**config.mk**
```make
export PLATFORM = asap7
export DESIGN_NAME = uart_cfg_core
export DESIGN_NICKNAME = d
export VERILOG_FILES = /design/src/rtl/uart_cfg_pkg.sv /design/src/rtl/uart_tick16_gen.sv /design/src/rtl/uart_cfg_core.sv
export SDC_FILE = /design/constraint.sdc
export NUM_CORES = 1
export LEC_CHECK = 0
export BUFFER_PORTS_ARGS = -buffer_cell BUFx2_ASAP7_75t_R
export CAP_MARGIN = 20
export CORE_MARGIN = 0.75
export CORE_UTILIZATION = 61
export CORNER = TC
export DETAILED_ROUTE_END_ITERATION = 10
export HOLD_SLACK_MARGIN = 15.0
export PLACE_DENSITY = 0.82
export SLEW_MARGIN = 15
export SYNTH_ARGS = -nofsm -noshare
export SYNTH_HDL_FRONTEND = slang
export SYNTH_HIERARCHICAL = 1
export SYNTH_MINIMUM_KEEP_SIZE = 0
export SYNTH_SLANG_ARGS = --single-unit
```
**constraint.sdc**
```tcl
# times in ps, capacitances in fF
create_clock -name clock -period 470 [get_ports clock]
set_input_delay 47 -clock clock [delete_from_list [all_inputs] [get_ports clock]]
set_output_delay 47 -clock clock [all_outputs]
set_load 10 [all_outputs]
```
**src/rtl/uart_cfg_pkg.sv**
```systemverilog
`default_nettype none
// ============================================================================
//  Module   : uart_cfg_pkg
//  Purpose  : Shared constants, FSM state encodings and helper functions for
//             the configurable UART core (uart_cfg_core, uart_tick16_gen).
//  Contents : PARITY_* mode constants, tx_state_t / rx_state_t encodings,
//             calc_baud_div() divisor rounding, parity_bit() generator.
//  Revision : 1.0  initial release
// ============================================================================
package uart_cfg_pkg;

   localparam int PARITY_NONE = 0;
   localparam int PARITY_EVEN = 1;
   localparam int PARITY_ODD  = 2;

   typedef enum logic [2:0] {
      TX_IDLE   = 3'd0,
      TX_START  = 3'd1,
      TX_DATA   = 3'd2,
      TX_PARITY = 3'd3,
      TX_STOP   = 3'd4
   } tx_state_t;

   typedef enum logic [2:0] {
      RX_IDLE   = 3'd0,
      RX_START  = 3'd1,
      RX_DATA   = 3'd2,
      RX_PARITY = 3'd3,
      RX_STOP   = 3'd4
   } rx_state_t;

   // Clocks per 16x tick, rounded to nearest and never below 1.
   function automatic int calc_baud_div(input int freq, input int baud);
      int div;
      div = (freq + 8 * baud) / (16 * baud);
      if (div < 1) div = 1;
      return div;
   endfunction

   // Parity bit for up to 8 data bits; narrower words are zero-extended,
   // which does not change the XOR reduction.
   function automatic logic parity_bit(input logic [7:0] data, input int mode);
      return (mode == PARITY_ODD) ? ~(^data) : (^data);
   endfunction

endpackage
`default_nettype wire

```
**src/rtl/uart_tick16_gen.sv**
```systemverilog
`default_nettype none
// ============================================================================
//  Module   : uart_tick16_gen
//  Purpose  : Free-running divider that emits a one-clock tick16 pulse every
//             DIV system clocks (16 ticks per UART bit period).
//  Ports    : clock  - system clock
//             reset  - asynchronous active-high reset
//             tick16 - one-clock pulse when the counter wraps
//  Revision : 1.0  initial release
// ============================================================================
module uart_tick16_gen #(
   parameter int DIV = 1
) (
   input  logic clock,
   input  logic reset,
   output logic tick16
);

   localparam int            CW   = (DIV > 1) ? $clog2(DIV) : 1;
   localparam logic [CW-1:0] LAST = CW'(DIV - 1);

   logic [CW-1:0] cnt;

   // With DIV == 1 the counter sits at 0 and tick16 is permanently high.
   assign tick16 = (cnt == LAST);

   always_ff @(posedge clock or posedge reset) begin
      if (reset)       cnt <= '0;
      else if (tick16) cnt <= '0;
      else             cnt <= cnt + CW'(1);
   end

endmodule
`default_nettype wire

```
**src/rtl/uart_cfg_core.sv**
```systemverilog
`default_nettype none
// ============================================================================
//  Module   : uart_cfg_core
//  Purpose  : Configurable UART (5..8 data bits, none/even/odd parity, 1 or 2
//             stop bits) with ready/valid handshakes, 16x oversampled
//             majority-vote receiver and parity/framing/overrun reporting.
//  Ports    : clock, reset          - system clock, async active-high reset
//             tx_data/valid/ready   - transmit handshake
//             tx_ser_data_out       - serial line out (idles high)
//             rx_ser_data_in        - serial line in (asynchronous)
//             rx_data/valid/ready   - receive handshake
//             rx_parity_err         - parity mismatch for held byte
//             rx_frame_err          - stop bit sampled low for held byte
//             rx_overrun            - sticky, frame dropped while rx_valid
//  Revision : 1.0  initial release
// ============================================================================
module uart_cfg_core
   import uart_cfg_pkg::*;
#(
   parameter int SYSTM_OPERN_FREQ = 11059200,
   parameter int REQD_BAUD_RATE   = 9600,
   parameter int DATA_BITS        = 8,
   parameter int PARITY_MODE      = 0,
   parameter int STOP_BITS        = 1
) (
   input  logic                 clock,
   input  logic                 reset,
   input  logic [DATA_BITS-1:0] tx_data,
   input  logic                 tx_valid,
   output logic                 tx_ready,
   output logic                 tx_ser_data_out,
   input  logic                 rx_ser_data_in,
   output logic [DATA_BITS-1:0] rx_data,
   output logic                 rx_valid,
   input  logic                 rx_ready,
   output logic                 rx_parity_err,
   output logic                 rx_frame_err,
   output logic                 rx_overrun
);

   localparam int         DIV       = calc_baud_div(SYSTM_OPERN_FREQ, REQD_BAUD_RATE);
   localparam logic [2:0] LAST_DATA = 3'(DATA_BITS - 1);
   localparam logic [2:0] LAST_STOP = 3'(STOP_BITS - 1);
   localparam tx_state_t  TX_AFTER_DATA = (PARITY_MODE != PARITY_NONE) ? TX_PARITY : TX_STOP;
   localparam rx_state_t  RX_AFTER_DATA = (PARITY_MODE != PARITY_NONE) ? RX_PARITY : RX_STOP;

   logic tick16;

   uart_tick16_gen #(.DIV(DIV)) u_tick16_gen (
      .clock  (clock),
      .reset  (reset),
      .tick16 (tick16)
   );

   // ------------------------------------------------------------------------
   // Transmitter
   // ------------------------------------------------------------------------
   tx_state_t            tx_state, tx_state_n;
   logic [DATA_BITS-1:0] tx_shift, tx_shift_n;
   logic [3:0]           tx_tcnt, tx_tcnt_n;
   logic [2:0]           tx_bcnt, tx_bcnt_n;
   logic                 tx_par, tx_par_n;
   logic                 tx_pend, tx_pend_n;
   logic                 tx_line_n;
   logic                 tx_bit_end;

   // A byte accepted in IDLE waits (tx_pend) for the next tick boundary, so
   // no second byte may be taken during that short gap.
   assign tx_ready = (tx_state == TX_IDLE) && !tx_pend;

   always_ff @(posedge clock or posedge reset) begin
      if (reset) begin
         tx_state        <= TX_IDLE;
         tx_shift        <= '0;
         tx_tcnt         <= '0;
         tx_bcnt         <= '0;
         tx_par          <= 1'b0;
         tx_pend         <= 1'b0;
         tx_ser_data_out <= 1'b1;
      end else begin
         tx_state        <= tx_state_n;
         tx_shift        <= tx_shift_n;
         tx_tcnt         <= tx_tcnt_n;
         tx_bcnt         <= tx_bcnt_n;
         tx_par          <= tx_par_n;
         tx_pend         <= tx_pend_n;
         tx_ser_data_out <= tx_line_n;
      end
   end

   always_comb begin
      tx_state_n = tx_state;
      tx_shift_n = tx_shift;
      tx_tcnt_n  = tx_tcnt;
      tx_bcnt_n  = tx_bcnt;
      tx_par_n   = tx_par;
      tx_pend_n  = tx_pend;
      tx_bit_end = tick16 && (tx_tcnt == 4'd15);

      // The 4-bit tick count wraps to 0 on the 16th tick of every bit.
      if ((tx_state != TX_IDLE) && tick16) tx_tcnt_n = tx_tcnt + 4'd1;

      case (tx_state)
         TX_IDLE: begin
            if (tx_valid && tx_ready) begin
               tx_shift_n = tx_data;
               tx_par_n   = parity_bit(8'(tx_data), PARITY_MODE);
               tx_pend_n  = 1'b1;
            end else if (tx_pend && tick16) begin
               tx_state_n = TX_START;
               tx_tcnt_n  = 4'd0;
               tx_pend_n  = 1'b0;
            end
         end
         TX_START: begin
            if (tx_bit_end) begin
               tx_state_n = TX_DATA;
               tx_bcnt_n  = 3'd0;
            end
         end
         TX_DATA: begin
            if (tx_bit_end) begin
               tx_shift_n = tx_shift >> 1;
               if (tx_bcnt == LAST_DATA) begin
                  tx_state_n = TX_AFTER_DATA;
                  tx_bcnt_n  = 3'd0;
               end else begin
                  tx_bcnt_n  = tx_bcnt + 3'd1;
               end
            end
         end
         TX_PARITY: begin
            if (tx_bit_end) begin
               tx_state_n = TX_STOP;
               tx_bcnt_n  = 3'd0;
            end
         end
         TX_STOP: begin
            if (tx_bit_end) begin
               if (tx_bcnt == LAST_STOP) tx_state_n = TX_IDLE;
               else                      tx_bcnt_n  = tx_bcnt + 3'd1;
            end
         end
         default: tx_state_n = TX_IDLE;
      endcase

      // Line level is registered from the next state so the pin never glitches.
      case (tx_state_n)
         TX_START:  tx_line_n = 1'b0;
         TX_DATA:   tx_line_n = tx_shift_n[0];
         TX_PARITY: tx_line_n = tx_par_n;
         default:   tx_line_n = 1'b1;
      endcase
   end

   // ------------------------------------------------------------------------
   // Receiver
   // ------------------------------------------------------------------------
   logic                 rx_meta, rx_sync;
   rx_state_t            rx_state, rx_state_n;
   logic [3:0]           rx_tcnt, rx_tcnt_n;
   logic [2:0]           rx_bcnt, rx_bcnt_n;
   logic [DATA_BITS-1:0] rx_shift, rx_shift_n;
   logic                 s7, s7_n, s8, s8_n;
   logic                 rx_bit, rx_bit_n;
   logic                 rx_perr, rx_perr_n;
   logic                 rx_wait_high, rx_wait_high_n;
   logic                 vote, rx_mid, rx_end;
   logic                 frame_done, frame_ferr;

   always_ff @(posedge clock or posedge reset) begin
      if (reset) begin
         rx_meta      <= 1'b1;
         rx_sync      <= 1'b1;
         rx_state     <= RX_IDLE;
         rx_tcnt      <= '0;
         rx_bcnt      <= '0;
         rx_shift     <= '0;
         s7           <= 1'b1;
         s8           <= 1'b1;
         rx_bit       <= 1'b1;
         rx_perr      <= 1'b0;
         rx_wait_high <= 1'b0;
      end else begin
         rx_meta      <= rx_ser_data_in;
         rx_sync      <= rx_meta;
         rx_state     <= rx_state_n;
         rx_tcnt      <= rx_tcnt_n;
         rx_bcnt      <= rx_bcnt_n;
         rx_shift     <= rx_shift_n;
         s7           <= s7_n;
         s8           <= s8_n;
         rx_bit       <= rx_bit_n;
         rx_perr      <= rx_perr_n;
         rx_wait_high <= rx_wait_high_n;
      end
   end

   always_comb begin
      rx_state_n     = rx_state;
      rx_tcnt_n      = rx_tcnt;
      rx_bcnt_n      = rx_bcnt;
      rx_shift_n     = rx_shift;
      s7_n           = s7;
      s8_n           = s8;
      rx_bit_n       = rx_bit;
      rx_perr_n      = rx_perr;
      rx_wait_high_n = rx_wait_high;
      frame_done     = 1'b0;
      frame_ferr     = 1'b0;

      // Majority of the tick-7 and tick-8 samples and the live tick-9 sample.
      vote   = (s7 & s8) | (s7 & rx_sync) | (s8 & rx_sync);
      rx_mid = tick16 && (rx_tcnt == 4'd9);
      rx_end = tick16 && (rx_tcnt == 4'd15);

      if ((rx_state != RX_IDLE) && tick16) begin
         rx_tcnt_n = rx_tcnt + 4'd1;
         if (rx_tcnt == 4'd7) s7_n     = rx_sync;
         if (rx_tcnt == 4'd8) s8_n     = rx_sync;
         if (rx_tcnt == 4'd9) rx_bit_n = vote;
      end

      case (rx_state)
         RX_IDLE: begin
            // After a low stop bit (e.g. break) the line must return high
            // before another start edge is accepted.
            if (rx_wait_high) begin
               if (rx_sync) rx_wait_high_n = 1'b0;
            end else if (!rx_sync) begin
               rx_state_n = RX_START;
               rx_tcnt_n  = 4'd0;
               rx_perr_n  = 1'b0;
            end
         end
         RX_START: begin
            if (rx_mid && vote) begin
               rx_state_n = RX_IDLE;
            end else if (rx_end) begin
               rx_state_n = RX_DATA;
               rx_bcnt_n  = 3'd0;
            end
         end
         RX_DATA: begin
            if (rx_end) begin
               rx_shift_n = {rx_bit, rx_shift[DATA_BITS-1:1]};
               if (rx_bcnt == LAST_DATA) rx_state_n = RX_AFTER_DATA;
               else                      rx_bcnt_n  = rx_bcnt + 3'd1;
            end
         end
         RX_PARITY: begin
            if (rx_end) begin
               rx_perr_n  = rx_bit ^ parity_bit(8'(rx_shift), PARITY_MODE);
               rx_state_n = RX_STOP;
            end
         end
         RX_STOP: begin
            // Finish at mid-stop so the next start edge can be caught early.
            if (rx_mid) begin
               frame_done     = 1'b1;
               frame_ferr     = !vote;
               rx_wait_high_n = !vote;
               rx_state_n     = RX_IDLE;
            end
         end
         default: rx_state_n = RX_IDLE;
      endcase
   end

   // Output holding register with drop-on-full overrun behaviour.
   always_ff @(posedge clock or posedge reset) begin
      if (reset) begin
         rx_data       <= '0;
         rx_valid      <= 1'b0;
         rx_parity_err <= 1'b0;
         rx_frame_err  <= 1'b0;
         rx_overrun    <= 1'b0;
      end else begin
         if (frame_done && (!rx_valid || rx_ready)) begin
            rx_data       <= rx_shift;
            rx_parity_err <= rx_perr;
            rx_frame_err  <= frame_ferr;
            rx_valid      <= 1'b1;
         end else if (rx_valid && rx_ready) begin
            rx_valid      <= 1'b0;
         end

         if (frame_done && rx_valid && !rx_ready) rx_overrun <= 1'b1;
         else if (rx_valid && rx_ready)           rx_overrun <= 1'b0;
      end
   end

endmodule
`default_nettype wire
```
Word-level counts from Yosys, hierarchy flattened
Index checks and enable logic that the tools add are counted.
{"block": "totals", "wordCells": 176, "out_inout_bits": 14, "input_bits": 13, "n_memories": 0, "latchBits": 0, "reg_bits": 65, "mem_bits_rw": 0, "romBits": 0}
{"block": "op_classes", "add_sub_neg": 5, "magnitude_cmp": 0, "n_shift": 0, "eq_ne": 34, "multipliers": 0, "div": 0, "mux": 61, "bitwise": 6, "n_reduce_logical": 45}
{"operator": "two-way mux 3 bit", "n": 25}
{"operator": "two-way mux 4 bit", "n": 8}
{"operator": "case mux 3 bit (5 select lines)", "n": 2}
{"operator": "inequality test 2 bit (second input constant)", "n": 12}
{"operator": "== test 3 x 2 -> 1 bit (second input constant)", "n": 6}
{"operator": "two-way mux 1 bit", "n": 17}
{"operator": "== test 4 bit (second input constant)", "n": 4}
{"operator": "two-way mux 8 bit", "n": 2}
{"operator": "case mux 8 bit (2 select lines)", "n": 1}
{"operator": "parity 8 bit", "n": 2}
{"operator": "nonzero test 2 bit", "n": 7}
{"operator": "logical AND 1 bit", "n": 13}
{"operator": "== test 3 bit (second input constant)", "n": 4}
{"operator": "AND reduction 2 bit", "n": 6}
{"operator": "AND reduction 5 bit", "n": 2}
{"operator": "== test 3 x 1 -> 1 bit (second input constant)", "n": 3}
{"operator": "zero test 3 bit", "n": 3}
{"operator": "case mux 3 bit (3 select lines)", "n": 1}
{"operator": "nonzero test 3 bit", "n": 3}
{"operator": "adder 4 x 1 -> 4 bit (second input constant)", "n": 2}
{"operator": "adder 7 x 1 -> 7 bit (second input constant)", "n": 1}
{"operator": "== test 7 bit (second input constant)", "n": 1}
{"operator": "two-way mux 7 bit", "n": 1}
{"operator": "AND reduction 7 bit", "n": 1}
{"operator": "15 further kinds", "n": 24}

Longest topological paths before layout
{"block": "depth", "depth_word": 7, "depth_mapped": 8, "ltp_nobuf": 7}

By module
Netlist, hierarchy kept.
{"mod": "uart_cfg_core", "cells_per_inst": 311, "area_per_inst_um2": 46.510, "n_inst": 1, "seq_area_each_um2": 21.987}
{"mod": "uart_tick16_gen", "cells_per_inst": 30, "area_per_inst_um2": 4.913, "n_inst": 1, "seq_area_each_um2": 2.654}

Worst setup path before layout
OpenSTA, ideal clock, no wires.
{"block": "synth_timing", "path_type": "reg-to-reg", "from": "reg u_tick16_gen.cnt[0]", "to": "reg rx_state[1]", "path_buffers": 1, "path_stages_with_launch": 9, "arrival_time_ps": 353.4, "required_ps": 442.0, "path_slack_ps": 88.7, "cell_sequence": "DFFASRHQNx1 > NOR3x1 > AND5x1 > INVx3 > BUFx6f > OR5x1 > OA211x2 > OR3x1 > OAI21x1"}
{"block": "synth_between", "elab_chain_len": 5}
{"element": "from (decl)", "line": "uart_tick16_gen.sv:22", "source": "logic [CW-1:0] cnt;"}
{"element": "from (signal assigned)", "line": "uart_tick16_gen.sv:30", "source": "else cnt <= cnt + CW'(1);"}
{"element": "== test 7 bit *", "line": "uart_tick16_gen.sv:25", "source": "assign tick16 = (cnt == LAST);"}
{"element": "named net tick16", "line": "uart_cfg_core.sv:47", "source": "logic tick16;"}
{"element": "logical AND 1 bit", "line": "uart_cfg_core.sv:214", "source": "rx_mid = tick16 && (rx_tcnt == 4'd9);"}
{"element": "logical AND 1 bit", "line": "uart_cfg_core.sv:237", "source": "if (rx_mid && vote) begin"}
{"element": "inequality test 3 bit (no source line) or two-way mux 3 bit (tied branches)"}
{"element": "AND reduction 7 bit (no source line) or case mux 3 bit (5 select lines) (tied branches)"}
{"element": "to (signal assigned)", "line": "uart_cfg_core.sv:187", "source": "rx_state <= rx_state_n;"}
{"element": "to (decl)", "line": "uart_cfg_core.sv:160", "source": "rx_state_t rx_state, rx_state_n;"}
Mark *: on every way through the listed nets, which the timed path passes. The rest lies on a longest branch.
A chain may end at the register's enable or synchronous reset.

Worst setup path in the final report
Same ends and word-level chain as after synthesis.

==> flow_summary.json <==
{
  "status": "finished, final reports clean",
  "crit_path_start": "u_tick16_gen/cnt[0]$_DFF_PP0_",
  "critPathMaxFanout": 11,
  "setup_ws_ps": 71.5,
  "rsz0062_at_grt": "no",
  "worst_pin_slew_ps": 173,
  "fillCellCount": 402,
  "cts_tree": "done",
  "syn_inst": 341,
  "viasPerCell": 6.44,
  "ant_nets": 0,
  "drive_gt1_frac": 0.314,
  "hold_depth": 4,
  "rows": 33,
  "rr_endpoint": "rx_state[1]$_DFFE_PP0P_",
  "ys_types": 38,
  "hold_viol_final": 0,
  "rr_worst_depth": 7,
  "yosys_register_bits": 65,
  "final_nets": 454,
  "drt_wl_total_um": 760,
  "die_x_um": 10.7,
  "synthesis.area_um2": 51.4,
  "cts_setup_buffers": 0,
  "slew_violations": 0,
  "antennaDiodeCount": 0,
  "place_ws_ps": 76.0,
  "synth_top_area_share": 0.479,
  "drtPass1Iterations": 4,
  "tns_ps": 0,
  "place_hpwl_um": 559,
  "regArea_um2": 24.6,
  "syn_avg_cell_area_um2": 0.151,
  "clockRootBuffer": "BUFx2",
  "arrival_ps": 442,
  "clk_pin_slew_ps": 34,
  "dpl.cell_count": 483,
  "setup_viol": 0,
  "port_buffers": 26,
  "cellPowerDensity_nw_per_um2": 3740,
  "worstSetupPathType": "reg2reg",
  "hold_ws_ps": 18.9,
  "grt_max_degree": 39,
  "min_path_type": "in2reg",
  "cts_buffers": 9,
  "cap_violations": 0,
  "hold_end": "tx_shift[5]$_DFFE_PP0P_",
  "worstSkewPairLatency_ps": 64,
  "yosys_warnings": 33,
  "max_freq_ghz": 2.51,
  "grt.total_usage": 0.0889,
  "initial_core_util": 0.632,
  "endpoint_kind": "flip-flop",
  "gp_congestion": 0.561,
  "synth_area_leaders": "DFFASRHQNx1 48%, NAND2x1 5.6%, OA21x2 5.6%",
  "fin_cells": 512,
  "r2r_slack_ps": 72,
  "dieArea_um2": 114,
  "total_leakage_power_nw": 47.1,
  "grt_pass1_wl_um": 1320,
  "die_h_um": 10.7,
  "multi_input_area_um2": 23.4,
  "ios": 27,
  "drc_errors": 0,
  "grt_overflow": 0,
  "drt_iter0_drc": 31,
  "cts_hold_buf": 11,
  "start_kind": "flip-flop",
  "min_from": "tx_data[5]",
  "yosysSeqAreaShare": 0.479,
  "htree_levels": 3,
  "cp.required_ps": 513,
  "core_area_um2": 81.3,
  "finalClockSkew_ps": 6.31,
  "fin_crit_ps": 398,
  "slew_headroom": 0.460,
  "routedWlPerCell_um": 1.48,
  "netlist.top_cell.by_area": "DFFASRHQNx1",
  "cts_sinks": 65,
  "reg2reg_from": "u_tick16_gen/cnt[0]$_DFF_PP0_",
  "cts-resized-gates": 0,
  "ir_drop_mv": 1.25,
  "dr_total_vias": 3299,
  "area_growth_pct": 15.2,
  "grt_pass1_vias": 3067,
  "cts_buffer_depth": 2,
  "period_share": 0.848
}
flip-flops by register name, summed over array words and instances, names as in the netlist, 3 cells and up:
signal	cells
rx_tcnt	4
rx_data	8
rx_shift	8
tx_shift	8
tx_bcnt	3
rx_bcnt	3
rx_state	3
tx_tcnt	4
tx_state	3
u_tick16_gen/cnt	7
worst max-delay path, stage by stage (launching register included):
cell and delay (ps):
DFFASRHQNx1 86, NOR3x1 31, AND5x1 70, INVx3 27
OR5x1 66, OA211x2 53, OR3x1 34, OAI21x1 9
power by group:
group	internal, W	switching (W)
Combinational	0.00000671	0.0000101
Clock	0.0000405	0.0000638
Sequential	0.000100	0.000000190
Total	0.000148	0.0000741
area by class of cell:
| class | count | share of cell area |
|---|---|---|
| multi-input cells | 215 | 0.395 |
| repair buffers | 40 | 0.0495 |
| tie cells | 65 | 0.0480 |
| inverters | 45 | 0.0340 |
| flip-flops and latches | 65 | 0.416 |
| well taps | 66 | 0.0325 |
| clock buffers | 11 | 0.0175 |
| clock inverters | 5 | 0.00763 |
cell usage after synthesis, drive strengths merged:
cell	n
BUF	14
AO221	2
XOR2	5
AO32	1
OA21	28
AOI211	1
AND2	11
XNOR2	16
NAND2	34
AO22	3
OR3	10
AND3	19
TIEHI	2
NOR3	1
INV	45
OAI21	16
OR4	8
OR5	6
NAND3	1
DFFASRHQN	65
AO21	15
AND4	2
AND5	5
NOR2	9
MAJ	1
OR2	4
OA31	1
AOI21	12
OA211	4
placed cells by master, fill, tap and decap left out, types with 12 or more instances in the layout:
cell and n:
TIEHIx1 65, XNOR2x2 16, AO21x1 15, OA21x2 28, AND3x1 19, BUFx2 48, NAND2x1 33, OAI21x1 16
DFFASRHQNx1 65, INVx1 43, AOI21x1 12
kinds of logic (layout without fill, tap and decap cells):
family / Yosys count / in the layout / synth area share
fa+ha+maj: 1 / 1 / 0.00255
other cells: 2 / 65 / 0.00170
xor+xnor: 21 / 21 / 0.0655
compound gates: 83 / 83 / 0.178
flops: 65 / 65 / 0.479
buf+inv: 59 / 101 / 0.0638
simple gates: 110 / 110 / 0.210
per-stage QoR:
stage,utilization,total power (W),area (um^2)
after detailed placement,0.699,0.000119,56.8
after global placement,0.699,0.000119,56.8
after global routing,0.729,0.000229,59.3
after CTS,0.727,0.000223,59.1
after floorplan,-,0.000116,54.2
final,0.729,0.000222,59.3
routing by layer:
metal  share of wire  track usage  wire, um  up-vias
M1                 -            -         -     1283
M2              0.37        0.205       280     1813
M3              0.51        0.180       391      167
M4             0.078       0.0198        59       34
M5             0.038       0.0331        29        2
M6                 0            0         0        0
M7                 0            0         0        -
how the worst max path moves through the flow:
stage | endpoint | slack [ps] | depth (start not counted)
detailed placement | rx_state[1]$_DFFE_PP0P_ | 76 | 7
CTS | rx_state[1]$_DFFE_PP0P_ | 72 | 7
finish | rx_state[1]$_DFFE_PP0P_ | 72 | 7
global placement | rx_state[1]$_DFFE_PP0P_ | 84 | 7
floorplan | rx_state[1]$_DFFE_PP0P_ | 89 | 8
global route | rx_state[1]$_DFFE_PP0P_ | 59 | 7
Power figures use the tool's default switching activity.
